`config.mk`:
```
export PLATFORM = asap7
export DESIGN_NAME = beam_rank_collect
export DESIGN_NICKNAME = d
export VERILOG_FILES = /design/src/rtl/beam_rank_collect.sv
export SDC_FILE = /design/constraint.sdc
export NUM_CORES = 1
export LEC_CHECK = 0
export BUFFER_PORTS_ARGS = -buffer_cell BUFx2_ASAP7_75t_R
export CORE_ASPECT_RATIO = 0.5
export CORE_MARGIN = 2.5
export CORE_UTILIZATION = 50
export CORNER = TC
export DETAILED_ROUTE_END_ITERATION = 16
export GPL_TIMING_DRIVEN = 0
export PLACE_DENSITY = 0.68
export SKIP_LAST_GASP = 1
export SYNTH_ARGS = -nofsm -noshare
export SYNTH_HDL_FRONTEND = slang
export SYNTH_SLANG_ARGS = --single-unit
```
`constraint.sdc`:
```
# times in ps, capacitances in fF
create_clock -name i_clk -period 500 [get_ports i_clk]
set_input_delay 50 -clock i_clk [delete_from_list [all_inputs] [get_ports i_clk]]
set_output_delay 50 -clock i_clk [all_outputs]
set_load 5 [all_outputs]
```
`src/rtl/beam_rank_collect.sv`:
```
// beam_rank_collect: ping-pong rank table that scatters scored beats and
// streams the TOPK best-ranked entries of each completed frame.
module beam_rank_collect #(
    parameter int IW   = 32,
    parameter int COL  = 16,
    parameter int TOPK = 8
) (
    input  logic          i_clk,
    input  logic          i_reset,
    input  logic [7:0]    i_score,
    input  logic [7:0]    i_index,
    input  logic [IW-1:0] i_data,
    input  logic          i_tvalid,
    output logic [7:0]    o_index,
    output logic [IW-1:0] o_data,
    output logic [7:0]    o_rank,
    output logic          o_tvalid,
    output logic          o_tlast,
    input  logic          i_tready,
    output logic          o_frm_err,
    output logic          o_ovf_err
);

    localparam int AW = $clog2(COL);
    localparam int SW = 8 + IW;

    typedef enum logic [1:0] {
        S_IDLE,
        S_LOAD,
        S_SEND
    } state_t;

    logic [SW-1:0]  mem_q [2][COL];
    logic [COL-1:0] bm_q [2];
    logic [1:0]     dup_q;
    logic [AW-1:0]  wr_cnt_q;
    logic           wr_bank_q;
    logic           rd_bank_q;
    state_t         state_q;

    logic [7:0]     o_index_q;
    logic [IW-1:0]  o_data_q;
    logic [7:0]     o_rank_q;
    logic           o_tvalid_q;
    logic           o_frm_err_q;

    logic           wr_ok;
    logic [AW-1:0]  wr_addr;
    logic           wr_hit;
    logic [COL-1:0] bm_new;
    logic           dup_new;
    logic           last_beat;
    logic           rd_idle;
    logic           handover;

    assign wr_ok     = i_tvalid && (i_score < 8'(COL));
    assign wr_addr   = i_score[AW-1:0];
    assign wr_hit    = bm_q[wr_bank_q][wr_addr];
    assign bm_new    = bm_q[wr_bank_q] | (wr_ok ? (COL'(1) << wr_addr) : '0);
    assign dup_new   = dup_q[wr_bank_q] | (i_tvalid && (!wr_ok || wr_hit));
    assign last_beat = i_tvalid && (wr_cnt_q == AW'(COL - 1));
    assign rd_idle   = (state_q == S_IDLE);
    assign handover  = last_beat && rd_idle;

    // Slot contents carry no reset; the bitmap alone says what is valid.
    always_ff @(posedge i_clk) begin
        if (wr_ok) begin
            mem_q[wr_bank_q][wr_addr] <= {i_index, i_data};
        end
    end

    always_ff @(posedge i_clk or negedge i_reset) begin
        if (!i_reset) begin
            wr_cnt_q  <= '0;
            wr_bank_q <= 1'b0;
            bm_q[0]   <= '0;
            bm_q[1]   <= '0;
            dup_q     <= '0;
        end else if (i_tvalid) begin
            if (last_beat) begin
                wr_cnt_q <= '0;
                if (rd_idle) begin
                    bm_q[wr_bank_q]   <= bm_new;
                    dup_q[wr_bank_q]  <= dup_new;
                    bm_q[~wr_bank_q]  <= '0;
                    dup_q[~wr_bank_q] <= 1'b0;
                    wr_bank_q         <= ~wr_bank_q;
                end else begin
                    bm_q[wr_bank_q]  <= '0;
                    dup_q[wr_bank_q] <= 1'b0;
                end
            end else begin
                wr_cnt_q         <= wr_cnt_q + 1'b1;
                bm_q[wr_bank_q]  <= bm_new;
                dup_q[wr_bank_q] <= dup_new;
            end
        end
    end

    logic [AW-1:0] rd_addr;
    logic [SW-1:0] rd_word;
    logic          rd_hit;
    logic [7:0]    rd_index;
    logic [IW-1:0] rd_data;

    assign rd_addr  = (state_q == S_LOAD) ? '0 : AW'(o_rank_q + 8'd1);
    assign rd_word  = mem_q[rd_bank_q][rd_addr];
    assign rd_hit   = bm_q[rd_bank_q][rd_addr];
    assign rd_index = rd_hit ? rd_word[SW-1 -: 8] : 8'hFF;
    assign rd_data  = rd_hit ? rd_word[IW-1:0] : '0;

    always_ff @(posedge i_clk or negedge i_reset) begin
        if (!i_reset) begin
            state_q     <= S_IDLE;
            rd_bank_q   <= 1'b0;
            o_index_q   <= '0;
            o_data_q    <= '0;
            o_rank_q    <= '0;
            o_tvalid_q  <= 1'b0;
            o_frm_err_q <= 1'b0;
        end else begin
            o_frm_err_q <= handover && (!(&bm_new) || dup_new);
            unique case (state_q)
                S_IDLE: begin
                    if (handover) begin
                        rd_bank_q <= wr_bank_q;
                        state_q   <= S_LOAD;
                    end
                end
                S_LOAD: begin
                    o_index_q  <= rd_index;
                    o_data_q   <= rd_data;
                    o_rank_q   <= '0;
                    o_tvalid_q <= 1'b1;
                    state_q    <= S_SEND;
                end
                S_SEND: begin
                    if (o_tvalid_q && i_tready) begin
                        if (o_rank_q == 8'(TOPK - 1)) begin
                            o_tvalid_q <= 1'b0;
                            state_q    <= S_IDLE;
                        end else begin
                            o_index_q <= rd_index;
                            o_data_q  <= rd_data;
                            o_rank_q  <= o_rank_q + 8'd1;
                        end
                    end
                end
                default: state_q <= S_IDLE;
            endcase
        end
    end

    assign o_index   = o_index_q;
    assign o_data    = o_data_q;
    assign o_rank    = o_rank_q;
    assign o_tvalid  = o_tvalid_q;
    assign o_tlast   = o_tvalid_q && (o_rank_q == 8'(TOPK - 1));
    assign o_frm_err = o_frm_err_q;
    assign o_ovf_err = last_beat && !rd_idle;

endmodule

```
Word level (Yosys, flattened, before mapping)
Memories as Yosys holds them, arrays and structs flattened.
Cells that the tools add are included.
- word-level logic and storage cells: 135
- memory bits (writable): 1280
- output and inout bits: 52
- flip-flop bits (word level): 92
- memories: 1
- bits of input ports: 52
- bitwise operators: 16
- $lt $le $gt $ge: 15
- reduce and logical (&&, ||, !) cells: 26
- add/subtract/negate cells: 2
- shift-type cells: 1
- muxes and demuxes: 54
- equality and inequality tests: 8
- memory list (name ; words ; width ; read ports ; clocked after memory_dff ; write ports ; RTL line ; RTL):
    mem_q ; 2 ; 640 ; 1 ; 0 ; 1 ; 33 ; logic [SW-1:0] mem_q [2][COL];
- operators with widths (cell ; number):
    $mux W640 ; 1
    $bmux W40 S4 ; 1
    $demux W40 S4 ; 1
    $mux W32 ; 5
    $mux W16 ; 9
    $mux W40 ; 3
    $and A32 B32 Y32 ; 2
    $not A32 Y32 ; 2
    $pmux W32 S2 ; 1
    $mux W8 ; 5
    $bwmux W32 ; 1
    $demux W16 S1 ; 2
    $pmux W8 S2 ; 2
    $or A16 B16 Y16 ; 1
    $reduce_and A16 Y1 ; 1
    $shl A1 B4 Y16 const A ; 1
    $logic_and A1 B1 Y1 ; 13
    $reduce_and A3 Y1 ; 4
    $ge A5 B5 Y1 const B ; 2
    $lt A4 B5 Y1 const B ; 2
    $mux W2 ; 5
    $not A4 Y5 ; 2
    $mux W1 ; 9
    $add A8 B1 Y8 const B ; 1
    29 further kinds ; 46

Longest topological paths before layout
Gate-level depths: netlist (run 1).
- depth after elaboration: 13
- gate-level depth with buffers: 11
- gate-level depth less buffers: 7

Least setup slack after synthesis (run 1)
No wires, ideal clock.
- path kind: reg-to-reg
- start point: register state_q[0]
- end point: register o_data_q[5] (netlist: o_data[5])
- slack: 138.8 ps
- stages on the path, launching flop included: 11
- required time: 492.1 ps
- setup time: 7.9 ps
- clock period less this slack: 361.2 ps
- arrival time: 353.3 ps
- path buffers: 4
- cells stage by stage: DFFASRHQNx1 -> INVx1 -> AO21x1 -> BUFx3 -> BUFx6f -> BUFx3 -> BUFx2 -> AOI221x1 -> OR3x1 -> AO32x1 -> AO31x2
- word-level cells in the longest chain between the ends: 10
- elaborated cells between the ends (all ways): 17
- classes of those cells: 4 x eq/ne; 10 x mux; 1 x bitwise; 2 x reduce/logical
- RTL lines (what ; RTL line ; RTL):
    from (decl) ; 39 ; state_t state_q;
    from (signal assigned) ; 114 ; state_q <= S_IDLE;
    from (signal assigned) ; 127 ; state_q <= S_LOAD;
    from (signal assigned) ; 135 ; state_q <= S_SEND;
    $eq A2 B1 Y1 ; 106, 123 ;
    $mux W4 ; 106 ; assign rd_addr = (state_q == S_LOAD) ? '0 : AW'(o_rank_q + 8'd1);
    $not A4 Y5 (not written as such) ; 107 ; assign rd_word = mem_q[rd_bank_q][rd_addr];
    $bmux W40 S4 ; 107 ;
    $mux W40 (not written as such) (2 in series) ; 107 ;
    $mux W32 ; 110 ; assign rd_data = rd_hit ? rd_word[IW-1:0] : '0;
    $mux W32 ; 139 ; if (o_rank_q == 8'(TOPK - 1)) begin
    $mux W32 ; 138 ; if (o_tvalid_q && i_tready) begin
    $pmux W32 S2 ; 123 ; unique case (state_q)
    to (signal assigned) ; 132 ; o_data_q <= rd_data;
    to (signal assigned) ; 144 ; o_data_q <= rd_data;
    to (decl) ; 42 ; logic [IW-1:0] o_data_q;
Several ways; a longest one is shown, not always the timed one. The select of a mux whose other input is x is not followed.
A chain may end at the register's enable or synchronous reset.

Final worst setup path (run 1)
- start point: register state_q[1]
- end point: register o_data_q[8] (netlist: o_data[8])
The elaborated chain is that of the path after synthesis.

==> results_dict.tcl, run 1 <==
set metrics [dict create \
    cp.arrival_ps 583 \
    peakVddDrop_mv 4.94 \
    cp_slowest_cell "BUFx2" \
    layout-drive-gt1-share 0.315 \
    cts_sinks 1372 \
    grt_max_degree 42 \
    wl_per_cell_um 3.89 \
    seq_area_frac_synth 0.433 \
    grt_setup_unrepaired "false" \
    start_util 0.504 \
    synth_warnings 1 \
    tightest_slew_ps 161 \
    grt_pass1_vias 58200 \
    core_mm2 0.00187 \
    rows 113 \
    fin_crit_ps 504 \
    mostFrequentLayoutCells "DFFHQNx1, NAND2x1, AO21x1" \
    ant_nets 0 \
    gr-total-overflow 0 \
    min_path_type "in2async" \
    gp_congestion 0.652 \
    dp_hpwl_um 24600 \
    final_common_cell "DFFHQNx1" \
    utilization 0.537 \
    finalInstanceArea_mm2 0.00101 \
    run_status "complete, but fails checks" \
    die_width_um 66.4 \
    cts_made_buffers 68 \
    viasPerCell 8.94 \
    yosysTopAreaCell "DFFHQNx1" \
    r2r_slack_ps -4 \
    instances_no_fill 8078 \
    drt_iter0_drc 1768 \
    slew_headroom 0.498 \
    violations "setup timing" \
    cp_slowest_stage_delay_ps 58 \
    crit_path_cell_trace "BUFx3 > INVx1 > OA21x2 > BUFx2 > BUFx2 > BUFx2 > OR3x1 > AO21x1 > AO32x1 > AO31x2" \
    synth_area_leaders "DFFHQNx1, NAND2x1, AO21x1" \
    ys.flop_type "DFFHQNx1" \
    fmax_ghz 1.99 \
    required_ps 579 \
    critical_path_class "reg2reg" \
    period_share 1.01 \
    synthDominantCellAreaShare 0.396 \
    vias 72200 \
    final_max_slew_viol_count 0 \
    wl_m4_um 6970 \
    die_h_um 35.7 \
    portBuffers 101 \
    cap_violations 0 \
    syn_area_um2 943 \
    route.detailed.drc 0 \
    postCtsSetupRepairBufs 0 \
    wl_m3_um 12600 \
    dp.cells 7908 \
    place_area_um2 965 \
    grt_pass1_wl_um 41900 \
    clock_latency_ps 104 \
    clkTransAtPathRegs_ps 18 \
    synth.avg_cell_area_um2 0.128 \
    cpMostUsedCell "BUFx2" \
    cts_tree "done" \
    end_kind "flop" \
    critPathMaxFanout 10 \
    grt_usage 0.152 \
    setup_slack_ps -3.65 \
    leakagePower_nw 987 \
    area.growth.synth_to_final_pct 6.65 \
    ys_types 42 \
    detail_route.first_pass.iterations 6 \
    setup_viol 1 \
    clockRootBuffer "BUFx16f" \
    h-tree-depth 3 \
    start_kind "flop" \
    hold_violations 0 \
    fin_worst_skew_ps 12.7 \
    fin_tns_setup_ps -3.65 \
    cts_buffer_depth 3 \
    synth-async-reset-ratio 0.0671 \
    p_per_area_mw_per_mm2 10900 \
    wl_m2_um 11300 \
    syn_inst 7373 \
    routed_wl_um 31400 \
    nets 7738 \
    fill_cells 9898 \
    ys_ff_latch 1372 \
    power_mw 11.0 \
    io_pins 104 \
    num_antenna_cells 0 \
    die_area_mm2 0.00237 \
]
[report_power, final]
group          total [mW]  internal [mW]  switching [mW]
clock                2.76           1.60            1.16
sequential           3.94           3.71           0.224
combinational        4.30           1.73            2.57
[layer usage]
layer	global-route usage	vias to the layer above	part of all wire
M3	0.257	6670	0.40
M5	0.0158	64	0.017
M2	0.358	39800	0.36
M1	-	25000	-
M4	0.120	668	0.22
M7	0	-	0
M6	0.000994	0	0.0023
[final cells by class]
cell class	instances	area [um2]	area share
Clock buffer	109	35.9	0.0357
Timing Repair Buffer	153	11.8	0.0117
Clock inverter	12	1.22	0.00122
Sequential cell	1372	408	0.406
Tie cell	92	4.02	0.00400
Buffer	719	55.4	0.0551
Multi-Input combinational cell	4786	458	0.455
Inverter	494	21.7	0.0216
Tap cell	341	9.94	0.00989
[critical path, delay by kind of cell, from the launching register on]
family | cells | cell delay (ps)
buf+inv | 5 | 217
simple gates | 1 | 24
compound gates | 4 | 160
flops | 1 | 57
[state kept, by name, indices dropped and copies added (netlist names)]
signal and count:
o_data 32, o_frm_err 1, state_q 2, mem_q 1280, o_index 8, dup_q 2, bm_q 32, wr_bank_q 1
wr_cnt_q 4, o_rank 8, rd_bank_q 1, o_tvalid 1
[repair_timing]
action	CTS	global route
resized for setup	1	2
hold buffers	50	0
hold endpoints to repair	166	0
setup endpoints to repair	2	12
[worst paths after layout]
kind | start | endpoint | cells past startpoint
worst max-delay path | state_q[1] | o_data[8] | 10
worst min-delay path | i_reset | bm_q[27] | 5
worst max register to register | state_q[1] | o_data[8] | 10
worst min register to register | mem_q[0][400] | mem_q[0][400] | 2
max in group asynchronous | i_reset | o_data[30] | 6
min in group i_clk | i_data[29] | mem_q[0][509] | 4
[Yosys cell counts (2+ instances only)]
| cell | count |
|---|---|
| OA22x2 | 11 |
| OA31x2 | 10 |
| AOI221x1 | 19 |
| AND2x2 | 322 |
| AOI22x1 | 2 |
| XOR2x2 | 2 |
| DFFASRHQNx1 | 92 |
| OA21x2 | 586 |
| OAI22x1 | 5 |
| BUFx3 | 89 |
| OR2x2 | 7 |
| NOR3x1 | 2 |
| INVx1 | 491 |
| NOR2x1 | 616 |
| OR4x1 | 63 |
| OR3x1 | 149 |
| AO22x1 | 3 |
| BUFx6f | 19 |
| AO32x1 | 42 |
| BUFx4f | 7 |
| NAND2x1 | 1088 |
| OA211x2 | 462 |
| AOI21x1 | 71 |
| AND4x1 | 41 |
| DFFHQNx1 | 1280 |
| XNOR2x2 | 4 |
| AO31x2 | 32 |
| AND3x1 | 185 |
| INVx2 | 2 |
| OR5x1 | 4 |
| OAI21x1 | 25 |
| AO221x1 | 21 |
| BUFx2 | 605 |
| AO21x1 | 1008 |
[cell families after synthesis]
| logic type | after synthesis | synth area share |
|---|---|---|
| other | 1 | 0.0000464 |
| AND/OR/NAND/NOR | 2482 | 0.232 |
| AO/OA/AOI/OAI | 2297 | 0.252 |
| flip-flops | 1372 | 0.433 |
| XOR/XNOR | 7 | 0.00121 |
| buffers and inverters | 1214 | 0.0818 |
[per-stage QoR]
| stage | hold WS (ps) | setup slack [ps] |
|---|---|---|
| 2_1_floorplan | 28.8 | 139 |
| 3_3_place_gp | 62.7 | 7.56 |
| 3_5_place_dp | 59.1 | 6.76 |
| 4_1_cts | 0.307 | 11.4 |
| 5_1_grt | 7.85 | 3.47 |
| 6_report | 16.0 | -3.65 |
Note: power is estimated with default switching activity, not from simulation.
==> run 2, diff against run 1 <==
--- a/config.mk
+++ b/config.mk
@@ -6,7 +6,7 @@
 export NUM_CORES = 1
 export LEC_CHECK = 0
 export BUFFER_PORTS_ARGS = -buffer_cell BUFx2_ASAP7_75t_R
-export CORE_ASPECT_RATIO = 0.5
+export CORE_ASPECT_RATIO = 1.2
 export CORE_MARGIN = 2.5
 export CORE_UTILIZATION = 50
 export CORNER = TC
==> run 2 against run 1 <==
  * The flow now finishes without violations
  * Utilization rose by 0.35 points
  * Hold slack got worse by 5.3 ps
  * First-iteration DRC count fell by 4.6%
  * Combinational power fell by 0.9%
  * Cell count rose by 1.4%
  * Clock power rose by 5%
  * Flip-flop and latch count did not move
  * Clock skew fell by 2.9 ps
  * Clock-buffer cell count rose by 1
  * Die area fell by 1.0%
  * Largest power group unchanged
==> results_dict.tcl, run 2 (synthesis results as in run 1) <==
set metrics [dict create \
    run_status "finished, final reports clean" \
    clkTransAtPathRegs_ps 16 \
    h-tree-depth 3 \
    critPathTopFamily "buffers and inverters" \
    critPathMaxFanout 10 \
    p_per_area_mw_per_mm2 11000 \
    die_width_um 44.6 \
    final_common_cell "DFFHQNx1" \
    utilization 0.541 \
    wl_m2_um 9820 \
    grt_usage 0.146 \
    postCtsSetupRepairBufs 0 \
    start_util 0.504 \
    fin_worst_skew_ps 9.89 \
    slew_headroom 0.512 \
    hold_violations 0 \
    cts_buffer_depth 3 \
    dp_hpwl_um 23700 \
    finalInstanceArea_mm2 0.00101 \
    cap_violations 0 \
    fin_tns_setup_ps 0 \
    die_area_mm2 0.00235 \
    grt_pass1_vias 59500 \
    final_max_slew_viol_count 0 \
    whs_ps 10.8 \
    wl_per_cell_um 3.66 \
    cp_slowest_cell "DFFASRHQNx1" \
    gp_congestion 0.664 \
    routed_wl_um 30000 \
    clock_latency_ps 103 \
    fin_crit_ps 479 \
    peakVddDrop_mv 4.92 \
    critical_path_class "reg2reg" \
    grt_pass1_wl_um 40800 \
    drt_iter0_drc 1686 \
    nets 7750 \
    top_register "mem_q" \
    gr-total-overflow 0 \
    detail_route.first_pass.iterations 8 \
    mostFrequentLayoutCells "DFFHQNx1, NAND2x1, AO21x1" \
    leakagePower_nw 992 \
    num_antenna_cells 0 \
    ant_nets 0 \
    cp.arrival_ps 559 \
    cts_tree "done" \
    wl_m4_um 4150 \
    portBuffers 101 \
    vias 70300 \
    core_mm2 0.00187 \
    wl_m3_um 14900 \
    setup_viol 0 \
    cpMostUsedCell "BUFx2" \
    io_pins 104 \
    clockRootBuffer "BUFx16f" \
    area.growth.synth_to_final_pct 7.27 \
    cts_sinks 1372 \
    layout-drive-gt1-share 0.316 \
    end_kind "flop" \
    cp_slowest_stage_delay_ps 80 \
    viasPerCell 8.59 \
    fmax_ghz 2.09 \
    crit_path_cell_trace "INVx1 > NAND2x1 > BUFx2 > NAND3x2 > BUFx2 > BUFx2 > AO21x1 > AO32x1 > AO31x2" \
    place_area_um2 968 \
    rows 175 \
    largest_reg_flops 1280 \
    critPathBufInv 4 \
    min_path_type "in2reg" \
    tightest_slew_ps 156 \
    grt_setup_unrepaired "false" \
    die_h_um 52.6 \
    cts_made_buffers 74 \
    route.detailed.drc 0 \
    required_ps 580 \
    start_kind "flop" \
    period_share 0.958 \
    grt_max_degree 33 \
]
==> run 2: layer usage <==
layer | track usage | up-vias | part of all wire
M5 | 0.0366 | 30 | 0.037
M3 | 0.312 | 5169 | 0.50
M4 | 0.0523 | 668 | 0.14
M1 | - | 25100 | -
M6 | 0 | 0 | 0.00080
M7 | 0 | - | 0
M2 | 0.309 | 39400 | 0.33
==> run 2: worst register-to-register path, delay by kind of cell (launching register included) <==
| family | cells | stage delay, ps |
|---|---|---|
| buffers and inverters | 4 | 210 |
| AOI/OAI and AO/OA | 3 | 97 |
| DFF | 1 | 80 |
| and+or+nand+nor | 2 | 73 |
==> run 2: where the power goes <==
group	switching (mW)	total [mW]	internal, mW
Clock	1.20	2.91	1.71
Combinational	2.53	4.26	1.72
Sequential	0.216	3.93	3.72
==> run 2: final timing paths <==
path                            start             to  slack (ps)  cells past startpoint
setup / recovery           state_q[0]     o_data[21]          21                      9
hold / removal             i_data[22]  mem_q[0][142]          11                      4
setup reg to reg           state_q[0]     o_data[21]          21                      9
hold reg to reg              bm_q[16]       bm_q[16]          63                      1
max in group asynchronous     i_reset       bm_q[24]         401                      5
min in group asynchronous     i_reset      o_rank[1]          18                      5
==> run 2: metrics by stage <==
step	std cells	total power, mW	setup slack, ps
5_1_grt	8188	11.2	18.0
3_3_place_gp	8003	8.18	12.8
6_report	8188	11.1	21.0
3_5_place_dp	8005	8.20	13.3
2_1_floorplan	7464	7.17	139
4_1_cts	8189	11.0	5.19
==> run 2: layout make-up <==
class / instances / area (um2)
inverter: 494 / 21.7
clock buffer: 110 / 38.0
multi-input combinational: 4786 / 458
clock inverter: 18 / 1.66
fill: 9785 / 859
buffer: 719 / 55.4
tap: 438 / 12.8
timing repair buffer: 159 / 12.1
sequential: 1372 / 408
tie: 92 / 4.02
==> run 2: what timing repair did <==
item | CTS | global route
setup endpoints to repair | 0 | 7
hold buffers | 56 | 0
gates resized for setup | 0 | 1
endpoints found under the hold margin | 117 | 0
